--- src/rtl/mediana_rank_if.sv ---
// rtl/mediana_rank_if.sv - load/result bundle between a sort requester and mediana_rank
interface mediana_rank_if #(
    parameter int WIDTH = 8,
    parameter int N     = 9,
    parameter int RW    = $clog2(N)
);
    logic                 start;
    logic [N*WIDTH-1:0]   entrada;
    logic [RW-1:0]        rank;
    logic                 modo_signed;
    logic                 busy;
    logic                 flag;
    logic [WIDTH-1:0]     saida;
    logic [N*WIDTH-1:0]   ordenada;
    logic [RW:0]          ciclos;

    modport master (
        output start, entrada, rank, modo_signed,
        input  busy, flag, saida, ordenada, ciclos
    );

    modport slave (
        input  start, entrada, rank, modo_signed,
        output busy, flag, saida, ordenada, ciclos
    );
endinterface

--- src/rtl/mediana_rank.sv ---
// rtl/mediana_rank.sv - odd-even transposition sorter with rank select and early exit
module mediana_rank #(
    parameter int WIDTH = 8,
    parameter int N     = 9,
    parameter int RW    = $clog2(N)
) (
    input  logic          clk,
    input  logic          reset,
    mediana_rank_if.slave bus
);
    typedef enum logic [1:0] {S_IDLE, S_SORT, S_DONE} state_t;

    state_t             r_state;
    state_t             w_state_next;
    logic [WIDTH-1:0]   r_data [N];
    logic [WIDTH-1:0]   w_next [N];
    logic [RW-1:0]      r_phase;
    logic [RW-1:0]      r_rank;
    logic [RW-1:0]      w_rank_clamped;
    logic               r_signed;
    logic               r_prev_swap;
    logic               w_swap;
    logic               w_exit;
    logic               w_load;
    logic [RW:0]        r_ciclos;
    logic [WIDTH-1:0]   r_saida;
    logic [N*WIDTH-1:0] r_ordenada;
    logic [N*WIDTH-1:0] w_next_flat;

    function automatic logic f_greater(input logic [WIDTH-1:0] a,
                                       input logic [WIDTH-1:0] b,
                                       input logic             sgn);
        if (sgn) return $signed(a) > $signed(b);
        else     return a > b;
    endfunction

    // A start is only honoured when no sort is in flight
    assign w_load = bus.start && (r_state != S_SORT);

    // Out-of-range ranks select the largest element
    assign w_rank_clamped = (int'(bus.rank) >= N) ? RW'(N - 1) : bus.rank;

    // One compare-exchange phase: even phases pair (0,1),(2,3)..., odd phases (1,2),(3,4)...
    always_comb begin
        w_swap = 1'b0;
        for (int i = 0; i < N; i++) begin
            w_next[i] = r_data[i];
        end
        for (int i = 0; i < N - 1; i++) begin
            if ((i % 2) == int'(r_phase[0])) begin
                if (f_greater(r_data[i], r_data[i+1], r_signed)) begin
                    w_next[i]   = r_data[i+1];
                    w_next[i+1] = r_data[i];
                    w_swap      = 1'b1;
                end
            end
        end
    end

    // Two quiet phases in a row (one of each parity) prove the vector is sorted
    assign w_exit = (r_phase == RW'(N - 1)) ||
                    ((r_phase != '0) && !w_swap && !r_prev_swap);

    // Flatten the post-phase vector, index 0 in the low bits
    always_comb begin
        w_next_flat = '0;
        for (int i = 0; i < N; i++) begin
            w_next_flat[i*WIDTH +: WIDTH] = w_next[i];
        end
    end

    // State register
    always_ff @(posedge clk) begin
        if (reset) r_state <= S_IDLE;
        else       r_state <= w_state_next;
    end

    // Next-state logic
    always_comb begin
        w_state_next = r_state;
        case (r_state)
            S_IDLE:  if (bus.start) w_state_next = S_SORT;
            S_SORT:  if (w_exit)    w_state_next = S_DONE;
            S_DONE:  if (bus.start) w_state_next = S_SORT;
            default: w_state_next = S_IDLE;
        endcase
    end

    // State-decoded status outputs
    always_comb begin
        bus.busy = (r_state == S_SORT);
        bus.flag = (r_state == S_DONE);
    end

    // Datapath: capture on load, one phase per SORT cycle, publish results on exit
    always_ff @(posedge clk) begin
        if (reset) begin
            for (int i = 0; i < N; i++) r_data[i] <= '0;
            r_phase     <= '0;
            r_rank      <= '0;
            r_signed    <= 1'b0;
            r_prev_swap <= 1'b0;
            r_ciclos    <= '0;
            r_saida     <= '0;
            r_ordenada  <= '0;
        end else if (w_load) begin
            for (int i = 0; i < N; i++) r_data[i] <= bus.entrada[i*WIDTH +: WIDTH];
            r_phase     <= '0;
            r_rank      <= w_rank_clamped;
            r_signed    <= bus.modo_signed;
            r_prev_swap <= 1'b0;
            r_ciclos    <= '0;
        end else if (r_state == S_SORT) begin
            for (int i = 0; i < N; i++) r_data[i] <= w_next[i];
            r_phase     <= r_phase + 1'b1;
            r_prev_swap <= w_swap;
            r_ciclos    <= r_ciclos + 1'b1;
            if (w_exit) begin
                r_saida    <= w_next[r_rank];
                r_ordenada <= w_next_flat;
            end
        end
    end

    assign bus.saida    = r_saida;
    assign bus.ordenada = r_ordenada;
    assign bus.ciclos   = r_ciclos;
endmodule
--- src/flat_wrapper.sv ---
// flat-port wrapper written by rule: the top's interface ports become plain ports
module mediana_rank_flat 
#(
    parameter int WIDTH = 8,
    parameter int N     = 9,
    parameter int RW    = $clog2(N)
)
  (clk, reset, bus_start, bus_entrada, bus_rank, bus_modo_signed, bus_busy, bus_flag, bus_saida, bus_ordenada, bus_ciclos);
  mediana_rank_if #(.WIDTH(WIDTH), .N(N), .RW(RW)) bus_i ();
  input  logic clk;
  input  logic reset;
  input wire logic [$bits(bus_i.start)-1:0] bus_start;
  input wire logic [$bits(bus_i.entrada)-1:0] bus_entrada;
  input wire logic [$bits(bus_i.rank)-1:0] bus_rank;
  input wire logic [$bits(bus_i.modo_signed)-1:0] bus_modo_signed;
  output wire logic [$bits(bus_i.busy)-1:0] bus_busy;
  output wire logic [$bits(bus_i.flag)-1:0] bus_flag;
  output wire logic [$bits(bus_i.saida)-1:0] bus_saida;
  output wire logic [$bits(bus_i.ordenada)-1:0] bus_ordenada;
  output wire logic [$bits(bus_i.ciclos)-1:0] bus_ciclos;
  assign bus_i.start = bus_start;
  assign bus_i.entrada = bus_entrada;
  assign bus_i.rank = bus_rank;
  assign bus_i.modo_signed = bus_modo_signed;
  assign bus_busy = bus_i.busy;
  assign bus_flag = bus_i.flag;
  assign bus_saida = bus_i.saida;
  assign bus_ordenada = bus_i.ordenada;
  assign bus_ciclos = bus_i.ciclos;
  mediana_rank #(.WIDTH(WIDTH), .N(N), .RW(RW)) u_core (.clk(clk), .reset(reset), .bus(bus_i));
endmodule
--- config.mk ---
export PLATFORM = ihp-sg13g2
export DESIGN_NAME = mediana_rank_flat
export DESIGN_NICKNAME = d
export VERILOG_FILES = /design/src/rtl/mediana_rank_if.sv /design/src/rtl/mediana_rank.sv /design/src/flat_wrapper.sv
export SDC_FILE = /design/constraint.sdc
export NUM_CORES = 1
export LEC_CHECK = 0
export ABC_CLOCK_PERIOD_IN_PS = 4700
export BUFFER_PORTS_ARGS = -buffer_cell sg13g2_buf_4
export CORE_ASPECT_RATIO = 2
export CORE_MARGIN = 20
export CORE_UTILIZATION = 25
export CTS_CLUSTER_SIZE = 5
export DETAILED_ROUTE_END_ITERATION = 10
export SLEW_MARGIN = 10
export SYNTH_ARGS = -nofsm -noshare
export SYNTH_HDL_FRONTEND = slang
export SYNTH_SLANG_ARGS = --single-unit
--- constraint.sdc ---
create_clock -name clk -period 4.7 [get_ports clk]
set_input_delay 0.94 -clock clk [delete_from_list [all_inputs] [get_ports clk]]
set_output_delay 0.94 -clock clk [all_outputs]
set_load 0.01 [all_outputs]
# After elaboration in Yosys (flattened, before gate mapping)
# Memory sizes are Yosys's and may differ from the RTL's.
# Cells that the tools add are included.
# word_totals
ramBits	72
n_memories	1
regBits	97
inputBits	80
elab_cells	149
# mem_list
name	depth	word_bits	read_ports	rd_clocked_by_memory_dff	write_ports	line_no	source
u_core.r_data	9	8	9	0	9	mediana_rank.sv:15	logic [WIDTH-1:0] r_data [N];
# classes
n_eq_ne	6
add_sub_neg	2
n_lt_le_gt_ge	18
n_reduce_logical	12
n_mux	82
bitwise	20
# op_table
operator	count
$mux 16	16
$mux 8	20
$gt 8x8->1	16
$mux 1	41
$bmux 8 s4	1
$or 1x1->1	18
$ne 2x1->1 const B	3
$add 5x1->5 const B	1
$ge 5x5->1 const B	1
$not 4->5	1
$add 4x1->4 const B	1
$eq 4x4->1 const B	1
$ge 4x4->1 const B	1
$mux 2	2
$mux 4	1
$pmux 2 s2	1
$reduce_bool 4->1	1
$reduce_or 2->1	2
$logic_and 1x1->1	3
$reduce_and 3->1	1
$eq 2x1->1 const B	1
$eq 2x2->1 const B	1
$logic_not 1->1	2
$logic_not 2->1	1
other kinds (3)	3

# Longest topological paths before layout
# Gate-level depths: netlist (run 1).
# logic_depth
depth_word	25
depth_mapped	18
ltp_nobuf	11

# Worst setup path after synthesis (run 1)
# No wires, ideal clock.
# synth_path
kind	flip-flop to flip-flop
from	memory u_core.r_data[6][0] (netlist: u_core.r_data[0][48])
to	register u_core.r_saida[4] (netlist: u_core.bus.saida[4])
period_less_slack_ns	1.934
t_required_ns	4.575
t_arrival_ns	1.809
path_stages_with_launch	16
setup_slack_ns	2.766
cell_sequence	dfrbpq_1 -> buf_16 -> nand2b_2 -> a221oi_1 -> or3_1 -> a221oi_1 -> or4_1 -> buf_4 -> and2_1 -> buf_8 -> buf_16 -> a21oi_2 -> a22oi_1 -> mux4_1 -> a221oi_1 -> a21oi_1
# synth_lines
item	line_no	source
from (decl)	mediana_rank.sv:15	
to (signal assigned)	mediana_rank.sv:119	r_saida <= w_next[r_rank];
to (decl)	mediana_rank.sv:26	logic [WIDTH-1:0] r_saida;

==> results of run 1 <==
[final cells by class]
cell class,instances,area [sq um],area share
inverters,62,348,0.0119
clock buffers,49,2220,0.0762
flip-flops and latches,169,8280,0.284
tie cells,169,1230,0.0420
multi-input cells,1354,13300,0.456
repair buffers,349,3740,0.128
clock inverters,9,49.0,0.00168
[power by group]
part           internal (mW)  switching, mW  total (mW)
Clock                   1.52          0.594        2.11
Sequential              2.05         0.0789        2.13
Combinational          0.494          0.869        1.36
[cells in the final DEF, fill, tap and decap left out, types with 5 or more instances in the layout]
master,netlist,final
nor2_1,250,250
nand2_1,192,192
buf_1,81,182
dfrbpq_1,169,169
tiehi,1,169
buf_4,56,166
o21ai_1,148,148
a21oi_1,123,123
nor3_1,104,104
nand2b_1,68,68
inv_1,56,65
mux2_1,62,62
nor2b_1,53,53
buf_16,8,49
nand3_1,48,48
a221oi_1,41,41
a22oi_1,40,40
xor2_1,27,27
xnor2_1,26,26
and2_1,24,24
nand2_2,20,20
nor4_1,19,19
a21oi_2,19,19
a21o_1,17,17
nand4_1,15,15
nand3b_1,14,14
mux4_1,7,7
inv_2,6,6
or4_1,6,6
and3_1,5,5
or2_1,5,5
[registers in the layout, summed over array words and instances (netlist names)]
name / cells
u_core.bus.saida: 8
u_core.bus.ordenada: 72
u_core.bus.ciclos: 5
u_core.r_phase: 4
u_core.r_data: 72
u_core.r_state: 2
u_core.r_rank: 4
u_core.r_signed: 1
u_core.r_prev_swap: 1
[worst max path at each step]
| stage | endpoint | slack (ns) | cells after the start |
|---|---|---|---|
| 2_1_floorplan | u_core.bus.saida[4]$_SDFFE_PP0P_ | 2.77 | 15 |
| 3_3_place_gp | u_core.bus.ordenada[21]$_SDFFE_PP0P_ | 1.49 | 15 |
| 3_5_place_dp | u_core.bus.ordenada[17]$_SDFFE_PP0P_ | 1.45 | 15 |
| 4_1_cts | u_core.bus.ordenada[17]$_SDFFE_PP0P_ | 1.48 | 15 |
| 5_1_grt | u_core.bus.ordenada[17]$_SDFFE_PP0P_ | 1.24 | 15 |
| 6_report | u_core.bus.ordenada[17]$_SDFFE_PP0P_ | 1.45 | 15 |
[cells by family (layout without fill, tap and decap cells)]
kind of cell	count (synthesis)	after routing	share of synthesized area
and+or+nand+nor	843	843	0.290
buffers and inverters	267	469	0.126
muxes	69	69	0.0563
DFF	169	169	0.335
AOI/OAI and AO/OA	389	389	0.162
xor gates and xnor gates	53	53	0.0311
other	1	169	0.000294
[stage by stage]
stage / area (sq um) / hold WS (ns)
finish: 29200 / 0.297
floorplan: 25900 / 0.298
detailed placement: 26900 / 0.292
CTS: 29200 / 0.260
global route: 29200 / 0.309
global placement: 26900 / 0.289
[worst max-delay path, cell delays in order (launching register included)]
cell	delay, ns
dfrbpq_1	0.22
buf_1	0.16
nor2b_1	0.16
nor2_1	0.05
a221oi_1	0.19
nor3_1	0.09
nor4_1	0.66
nor4_1	0.22
a21o_2	0.21
a22oi_1	0.25
buf_1	0.21
buf_1	0.17
buf_1	0.17
buf_1	0.19
nand2_1	0.09
a21oi_1	0.09
[metal layers]
metal   vias up  part of all wire
Metal3      947              0.35
Metal2     6655              0.51
Metal1     6782                 -
Metal5        -           0.00037
Metal4        8              0.14
==> impl_metrics.env, run 1 <==
export IMPL_cp_arrival_ns=3.43
export IMPL_final_util=0.300
export IMPL_relSlewSlack=0.686
export IMPL_nets=2234
export IMPL_leakage_nw=4380
export IMPL_drt_pass1_iterations=4
export IMPL_yosys_area_top_type="dfrbpq_1"
export IMPL_required_ns=4.87
export IMPL_core_region_area_sq_um=97200
export IMPL_cts_htree_levels=5
export IMPL_ir_drop_mv=3.31
export IMPL_synth_most_common_cell="nor2_1"
export IMPL_clk_latency_ns=0.31
export IMPL_violations="max-fanout violations"
export IMPL_worstMarginPinSlew_ns=0.787
export IMPL_final_setup_viol_count=0
export IMPL_rsz0062_at_grt="no"
export IMPL_ys_flop_type="dfrbpq_1"
export IMPL_reg2reg_depth=15
export IMPL_drtIter0Drc=1476
export IMPL_path_clk_slew_ns=0.02
export IMPL_synth_top_area_frac=0.335
export IMPL_cts_resized=0
export IMPL_yosysWarnings=1
export IMPL_holdPathEnd="u_core.bus.ordenada[51]$_SDFFE_PP0P_"
export IMPL_syn2layout_area_growth_pct=18.0
export IMPL_drcViolationCount=0
export IMPL_floorplan_initialDensity=0.254
export IMPL_die_area_sq_um=127000
export IMPL_clock_root_buffer="buf_16"
export IMPL_drt_metal2_wl_mm=39.7
export IMPL_netlist_instances=1791
export IMPL_wl_metal4_mm=11.2
export IMPL_synth_seq_cells=169
export IMPL_min_period_over_period=0.692
export IMPL_fmax_ghz=0.307
export IMPL_reg2reg_slack_ns=1.45
export IMPL_wl_per_cell_microns=36.3
export IMPL_worstPathMaxFanout=8
export IMPL_cp_end_kind="register"
export IMPL_min_period_ns=3.25
export IMPL_setup_ws_ns=1.45
export IMPL_stdcell_count=2161
export IMPL_vias_per_cell=6.66
export IMPL_grt_pass1_vias=13200
export IMPL_r2r_end="u_core.bus.ordenada[17]$_SDFFE_PP0P_"
export IMPL_n_antenna_cell=0
export IMPL_clockBufferDepth=3
export IMPL_r2r_start="u_core.r_data[0][63]$_DFFE_PP_"
export IMPL_hp_start="u_core.bus.ordenada[51]$_SDFFE_PP0P_"
export IMPL_grt_overflow=0
export IMPL_hold_buffers=0
export IMPL_outcome="complete, but fails checks"
export IMPL_nFillCells=6699
export IMPL_synthTopCellsByCount="nor2_1 (250), nand2_1 (192), dfrbpq_1 (169), o21ai_1 (148), a21oi_1 (123)"
export IMPL_busiest_layer="Metal2"
export IMPL_syn_area_sq_um=24700
export IMPL_die_w_microns=262
export IMPL_tapCellCount=0
export IMPL_grt_pass1_wl_mm=110
export IMPL_avgSynthCellArea_sq_um=13.8
export IMPL_groute_layer_metal4_usage=0.0201
export IMPL_cts_sinks=169
export IMPL_grt_antenna_before_repair=0
export IMPL_drive_gt1_frac=0.128
export IMPL_core_rowCount=116
export IMPL_numCtsBuffers=49
export IMPL_crit_type="register to register"
export IMPL_fin_skew_ns=0.0270
export IMPL_hold_class="register to register"
export IMPL_drv_fanout=1
export IMPL_die_height_microns=485
export IMPL_start_kind="register"
export IMPL_via_count=14400
export IMPL_synthTopCellsByArea="dfrbpq_1 (33%), nor2_1 (7.3%), nand2_1 (5.6%)"
export IMPL_min_delay_path_depth=2
export IMPL_wl_metal3_mm=27.4
export IMPL_portBuffers=166
export IMPL_cp_startpoint="u_core.r_data[0][63]$_DFFE_PP_"
export IMPL_power_density_nw_per_um2=192
export IMPL_postCtsSetupRepairBufs=0
export IMPL_fin_total_pwr_mw=5.60
export IMPL_track_usage=0.0802
export IMPL_cts_tree="done"
export IMPL_gr_usage_metal2=0.218
export IMPL_yosysSeqAreaShare=0.335
export IMPL_wl_mm=78.4
export IMPL_dpl_hpwl_mm=66.3
export IMPL_synth_cell_types=40
export IMPL_place_ws_ns=1.45
export IMPL_maxSlewViolCount=0
export IMPL_finalWeightedCongestion=0.528
export IMPL_ant_nets=0
export IMPL_metal3_usage=0.0971
export IMPL_fin_setup_tns_ns=0
export IMPL_finalHoldViolCount=0
export IMPL_io_pins=167
export IMPL_grt_max_degree=17
export IMPL_cap_violations=0
export IMPL_placedCellCount=2103
Note: power is estimated with default switching activity, not from simulation.
==> inputs of run 2 (changes only) <==
--- a/config.mk
+++ b/config.mk
@@ -5,7 +5,7 @@
 export SDC_FILE = /design/constraint.sdc
 export NUM_CORES = 1
 export LEC_CHECK = 0
-export ABC_CLOCK_PERIOD_IN_PS = 4700
+export ABC_CLOCK_PERIOD_IN_PS = 2780
 export BUFFER_PORTS_ARGS = -buffer_cell sg13g2_buf_4
 export CORE_ASPECT_RATIO = 2
 export CORE_MARGIN = 20
==> constraint.sdc (replaced) <==
create_clock -name clk -period 2.78 [get_ports clk]
set_input_delay 0.556 -clock clk [delete_from_list [all_inputs] [get_ports clk]]
set_output_delay 0.556 -clock clk [all_outputs]
set_load 0.01 [all_outputs]
==> impl_metrics.env, run 2 (same netlist as run 1, synthesis figures left out) <==
export IMPL_via_count=14500
export IMPL_worstMarginPinSlew_ns=0.552
export IMPL_final_setup_viol_count=0
export IMPL_postPlaceCellArea_sq_um=27400
export IMPL_clk_latency_ns=0.31
export IMPL_core_region_area_sq_um=97200
export IMPL_hold_buffers=0
export IMPL_grt_overflow=0
export IMPL_final_common_cell="nor2_1"
export IMPL_track_usage=0.0821
export IMPL_clock_root_buffer="buf_16"
export IMPL_die_area_sq_um=127000
export IMPL_crit_type="register to register"
export IMPL_drv_fanout=1
export IMPL_relSlewSlack=0.780
export IMPL_fin_total_pwr_mw=9.58
export IMPL_maxSlewViolCount=0
export IMPL_wl_metal4_mm=12.4
export IMPL_wl_metal3_mm=27.5
export IMPL_grt_antenna_before_repair=0
export IMPL_wl_mm=79.6
export IMPL_outcome="complete, but fails checks"
export IMPL_fin_setup_tns_ns=0
export IMPL_tapCellCount=0
export IMPL_min_period_ns=2.59
export IMPL_wl_per_cell_microns=35.9
export IMPL_violations="max-fanout violations"
export IMPL_fin_skew_ns=0.0197
export IMPL_finalWeightedCongestion=0.560
export IMPL_leakage_nw=4350
export IMPL_n_antenna_cell=0
export IMPL_grt_pass1_vias=13600
export IMPL_postCtsSetupRepairBufs=0
export IMPL_portBuffers=166
export IMPL_final_area_sq_um=29700
export IMPL_drt_pass1_iterations=5
export IMPL_worstPathMaxFanout=8
export IMPL_drt_metal2_wl_mm=39.7
export IMPL_rsz0062_at_grt="no"
export IMPL_required_ns=2.95
export IMPL_io_pins=167
export IMPL_cap_violations=0
export IMPL_dpl_hpwl_mm=67.6
export IMPL_syn2layout_area_growth_pct=19.9
export IMPL_vias_per_cell=6.53
export IMPL_cts_tree="done"
export IMPL_core_rowCount=116
export IMPL_cts_resized=0
export IMPL_floorplan_initialDensity=0.254
export IMPL_finalHoldViolCount=0
export IMPL_numCtsBuffers=49
export IMPL_drcViolationCount=0
export IMPL_fmax_ghz=0.386
export IMPL_die_height_microns=485
export IMPL_power_density_nw_per_um2=323
export IMPL_min_period_over_period=0.933
export IMPL_layout_common_cells="nor2_1 (250), buf_1 (224), nand2_1 (192)"
export IMPL_start_kind="register"
export IMPL_ant_nets=0
export IMPL_clockBufferDepth=3
export IMPL_cp_end_kind="register"
export IMPL_cts_htree_levels=5
export IMPL_hold_class="register to register"
export IMPL_grt_max_degree=17
export IMPL_die_w_microns=262
export IMPL_drtIter0Drc=1310
export IMPL_drive_gt1_frac=0.132
export IMPL_ir_drop_mv=23.8
export IMPL_cts_sinks=169
export IMPL_nets=2292
export IMPL_cp_arrival_ns=2.77
export IMPL_grt_pass1_wl_mm=112
export IMPL_path_clk_slew_ns=0.02
-- run 2: changes by cell type in the layout (fill, tap and decap cells not counted), sizes merged --
| cell | previous run | this run |
|---|---|---|
| buf | 398 | 456 |
-- run 2: worst max-delay path, stage by stage (launching register included) --
cell and delay (ns):
dfrbpq_1 0.32, xnor2_1 0.15, nand4_1 0.24, a21oi_1 0.12
nand3_1 0.18, a21o_1 0.25, buf_1 0.14, buf_1 0.14
nand2_1 0.06, a21oi_1 0.07, a221oi_1 0.37, nand2_1 0.29
o21ai_1 0.09, nor2_1 0.04
-- run 2: final timing paths --
check	startpoint	to	slack, ns	cells past startpoint
min	u_core.bus.ordenada[25]$_SDFFE_PP0P_	u_core.bus.ordenada[25]$_SDFFE_PP0P_	0.30	2
max	u_core.r_data[0][36]$_DFFE_PP_	u_core.r_data[0][39]$_DFFE_PP_	0.19	13
max reg2reg	u_core.r_data[0][36]$_DFFE_PP_	u_core.r_data[0][39]$_DFFE_PP_	0.19	13
min reg2reg	u_core.bus.ordenada[25]$_SDFFE_PP0P_	u_core.bus.ordenada[25]$_SDFFE_PP0P_	0.30	2
-- run 2: area by class of cell --
type,instances,area (sq um)
Fill cell,6689,67600
Multi-Input combinational cell,1354,13300
Sequential cell,169,8280
Timing Repair Buffer,407,4210
Clock buffer,49,2220
Tie cell,169,1230
Inverter,62,348
Clock inverter,9,49.0
-- run 2: report_power, final --
part | switching [mW] | total (mW) | internal, mW
Combinational | 1.49 | 2.38 | 0.890
Clock | 1.02 | 3.58 | 2.56
Sequential | 0.154 | 3.62 | 3.46
-- run 2: layer usage --
| metal | vias to the layer above | part of all wire | global-route usage |
|---|---|---|---|
| Metal3 | 901 | 0.35 | 0.0980 |
| Metal5 | - | 0.0012 | 0 |
| Metal2 | 6665 | 0.50 | 0.218 |
| Metal1 | 6901 | - | - |
| Metal4 | 30 | 0.16 | 0.0275 |
-- run 2: through the flow --
stage               setup slack (ns)  hold WS [ns]  instances  utilization
floorplan                      0.846         0.298       1959            -
global placement               0.239         0.281       2161        0.282
detailed placement             0.180         0.295       2161        0.282
CTS                            0.197         0.302       2219        0.305
global route                  0.0179         0.318       2219        0.305
finish                         0.187         0.300       2219        0.305
==> inputs of run 3 (changes only) <==
--- a/config.mk
+++ b/config.mk
@@ -5,7 +5,7 @@
 export SDC_FILE = /design/constraint.sdc
 export NUM_CORES = 1
 export LEC_CHECK = 0
-export ABC_CLOCK_PERIOD_IN_PS = 2780
+export ABC_CLOCK_PERIOD_IN_PS = 2250
 export BUFFER_PORTS_ARGS = -buffer_cell sg13g2_buf_4
 export CORE_ASPECT_RATIO = 2
 export CORE_MARGIN = 20
==> constraint.sdc (replaced) <==
create_clock -name clk -period 2.25 [get_ports clk]
set_input_delay 0.45 -clock clk [delete_from_list [all_inputs] [get_ports clk]]
set_output_delay 0.45 -clock clk [all_outputs]
set_load 0.01 [all_outputs]
==> impl_metrics.env, run 3 (same netlist as run 1, synthesis figures left out) <==
export IMPL_die_w_microns=262
export IMPL_power_switching_mw=3.50
export IMPL_place_ws_ns=-0.0711
export IMPL_metal3_usage=0.0991
export IMPL_cp_end_kind="register"
export IMPL_power_frac_comb=0.286
export IMPL_crit_family="simple AND/OR/NAND/NOR gates"
export IMPL_gr_usage_metal2=0.229
export IMPL_final_area_sq_um=32100
export IMPL_worstPathMaxFanout=5
export IMPL_finalHoldViolCount=0
export IMPL_via_count=15400
export IMPL_grt_max_degree=17
export IMPL_groute_layer_metal4_usage=0.0336
export IMPL_clockBufferDepth=3
export IMPL_cap_violations=0
export IMPL_cp_cell_sequence="buf_1 -> xor2_1 -> nor4_2 -> nor3_1 -> nor4_1 -> buf_4 -> buf_4 -> mux2_1 -> nor2_1 -> a21oi_1 -> mux4_1 -> a221oi_1 -> a21oi_1"
export IMPL_fin_setup_tns_ns=0
export IMPL_rsz0062_at_grt="yes"
export IMPL_drtIter0Drc=1475
export IMPL_cts_sinks=169
export IMPL_numCtsBuffers=49
export IMPL_cts_tree="done"
export IMPL_busiest_layer="Metal2"
export IMPL_ir_drop_mv=11.3
export IMPL_nets=2480
export IMPL_grt_antenna_before_repair=0
export IMPL_relSlewSlack=0.831
export IMPL_seqPwrFrac=0.358
export IMPL_reg2reg_depth=13
export IMPL_clock_root_buffer="buf_16"
export IMPL_clk_latency_ns=0.31
export IMPL_die_height_microns=485
export IMPL_cpMaxStageDelayCell="dfrbpq_1"
export IMPL_tapCellCount=0
export IMPL_fmax_ghz=0.451
export IMPL_drt_pass1_iterations=5
export IMPL_hold_class="register to register"
export IMPL_power_density_nw_per_um2=389
export IMPL_layout_common_cells="buf_1 (318), nor2_1 (246), nand2_1 (189)"
export IMPL_worstMarginPinSlew_ns=0.423
export IMPL_drive_gt1_frac=0.190
export IMPL_vias_per_cell=6.38
export IMPL_grt_pass1_vias=14300
export IMPL_track_usage=0.0862
export IMPL_maxSlewViolCount=0
export IMPL_cts_htree_levels=5
export IMPL_portBuffers=166
export IMPL_crit_type="register to register"
export IMPL_leakage_nw=4240
export IMPL_dpl_hpwl_mm=71.2
export IMPL_pwr_share_clk=0.356
export IMPL_intPower_mw=8.97
export IMPL_floorplan_initialDensity=0.254
export IMPL_finalWeightedCongestion=0.558
export IMPL_ant_nets=0
export IMPL_wl_per_cell_microns=35.1
export IMPL_min_period_over_period=0.986
export IMPL_drv_fanout=1
export IMPL_core_region_area_sq_um=97200
export IMPL_hold_buffers=0
export IMPL_grt_overflow=0
export IMPL_hold_ws_ns=0.297
export IMPL_violations="max-fanout violations"
export IMPL_grt_pass1_wl_mm=118
export IMPL_netSwitchingFraction=0.281
export IMPL_core_rowCount=116
export IMPL_postPlaceCellArea_sq_um=28900
export IMPL_drcViolationCount=0
export IMPL_n_antenna_cell=0
export IMPL_worst_path_stages=13
export IMPL_final_common_cell="buf_1"
export IMPL_outcome="complete, but fails checks"
export IMPL_setup_ws_ns=0.0315
export IMPL_min_delay_path_depth=2
export IMPL_final_setup_viol_count=0
export IMPL_wl_mm=84.6
export IMPL_fin_skew_ns=0.0153
export IMPL_die_area_sq_um=127000
export IMPL_start_kind="register"
export IMPL_syn2layout_area_growth_pct=29.7
export IMPL_path_clk_slew_ns=0.02
export IMPL_required_ns=2.42
export IMPL_min_period_ns=2.22
export IMPL_final_util=0.330
export IMPL_io_pins=167
export IMPL_cp_arrival_ns=2.39
export IMPL_crit_buf_inv=3
export IMPL_slowest_delay_ns=0.25
## run 3: changes by cell type in the layout (fill, tap and decap cells not counted), moves of 7 or more
cell,previous run,this run
nor3_1,104,97
buf_2,15,57
buf_4,167,187
buf_8,1,31
buf_1,224,318
a21oi_2,19,27
dfrbpq_2,0,32
a21oi_1,123,115
dfrbpq_1,169,137
nor3_2,0,7
## run 3: power groups by stage
stage	clock (mW)	sequential, mW	combinational [mW]
after floorplan	0	4.34	2.30
after global placement	0	4.47	3.28
after detailed placement	0	4.47	3.28
after CTS	4.47	4.44	3.32
after global routing	4.61	4.48	3.83
final	4.44	4.46	3.57
## run 3: metal layers
layer | up-vias | wire (microns) | share of wire
Metal2 | 7013 | 42100 | 0.50
Metal5 | - | 78 | 0.00092
Metal1 | 7279 | - | -
Metal4 | 18 | 14300 | 0.17
Metal3 | 1050 | 28100 | 0.33
## run 3: through the flow
step	std cells	total power [mW]
floorplan	1959	6.64
global placement	2297	7.75
detailed placement	2298	7.75
CTS	2359	12.2
global route	2407	12.9
finish	2407	12.5
## run 3: area by class of cell
cell class              count  area (sq um)
repair buffers            595          6360
multi-input cells        1354         13500
clock inverters             9          49.0
inverters                  62           354
fillers                  6581         65200
clock buffers              49          2220
flip-flops and latches    169          8340
tie cells                 169          1230
## run 3: worst paths after layout
| kind | from | end | slack [ns] |
|---|---|---|---|
| worst max-delay path | u_core.r_data[0][62]$_DFFE_PP_ | u_core.bus.saida[4]$_SDFFE_PP0P_ | 0.03 |
| worst min-delay path | u_core.bus.ordenada[27]$_SDFFE_PP0P_ | u_core.bus.ordenada[27]$_SDFFE_PP0P_ | 0.30 |
| worst max register to register | u_core.r_data[0][62]$_DFFE_PP_ | u_core.bus.saida[4]$_SDFFE_PP0P_ | 0.03 |
| worst min register to register | u_core.bus.ordenada[27]$_SDFFE_PP0P_ | u_core.bus.ordenada[27]$_SDFFE_PP0P_ | 0.30 |
## run 3: worst register-to-register path: stages (launching register included)
cell and delay [ns]:
dfrbpq_1 0.25, buf_1 0.16, xor2_1 0.12, nor4_2 0.18, nor3_1 0.07, nor4_1 0.18, buf_4 0.17, buf_4 0.12
mux2_1 0.16, nor2_1 0.07, a21oi_1 0.08, mux4_1 0.22, a221oi_1 0.18, a21oi_1 0.12
## run 3: what timing repair did
| action | 4_1_cts | 5_1_grt |
|---|---|---|
| setup endpoints to repair | 11 | 107 |
| setup buffers | 3 | 49 |
| pin swaps | 3 | 54 |
| gates resized for setup | 2 | 110 |
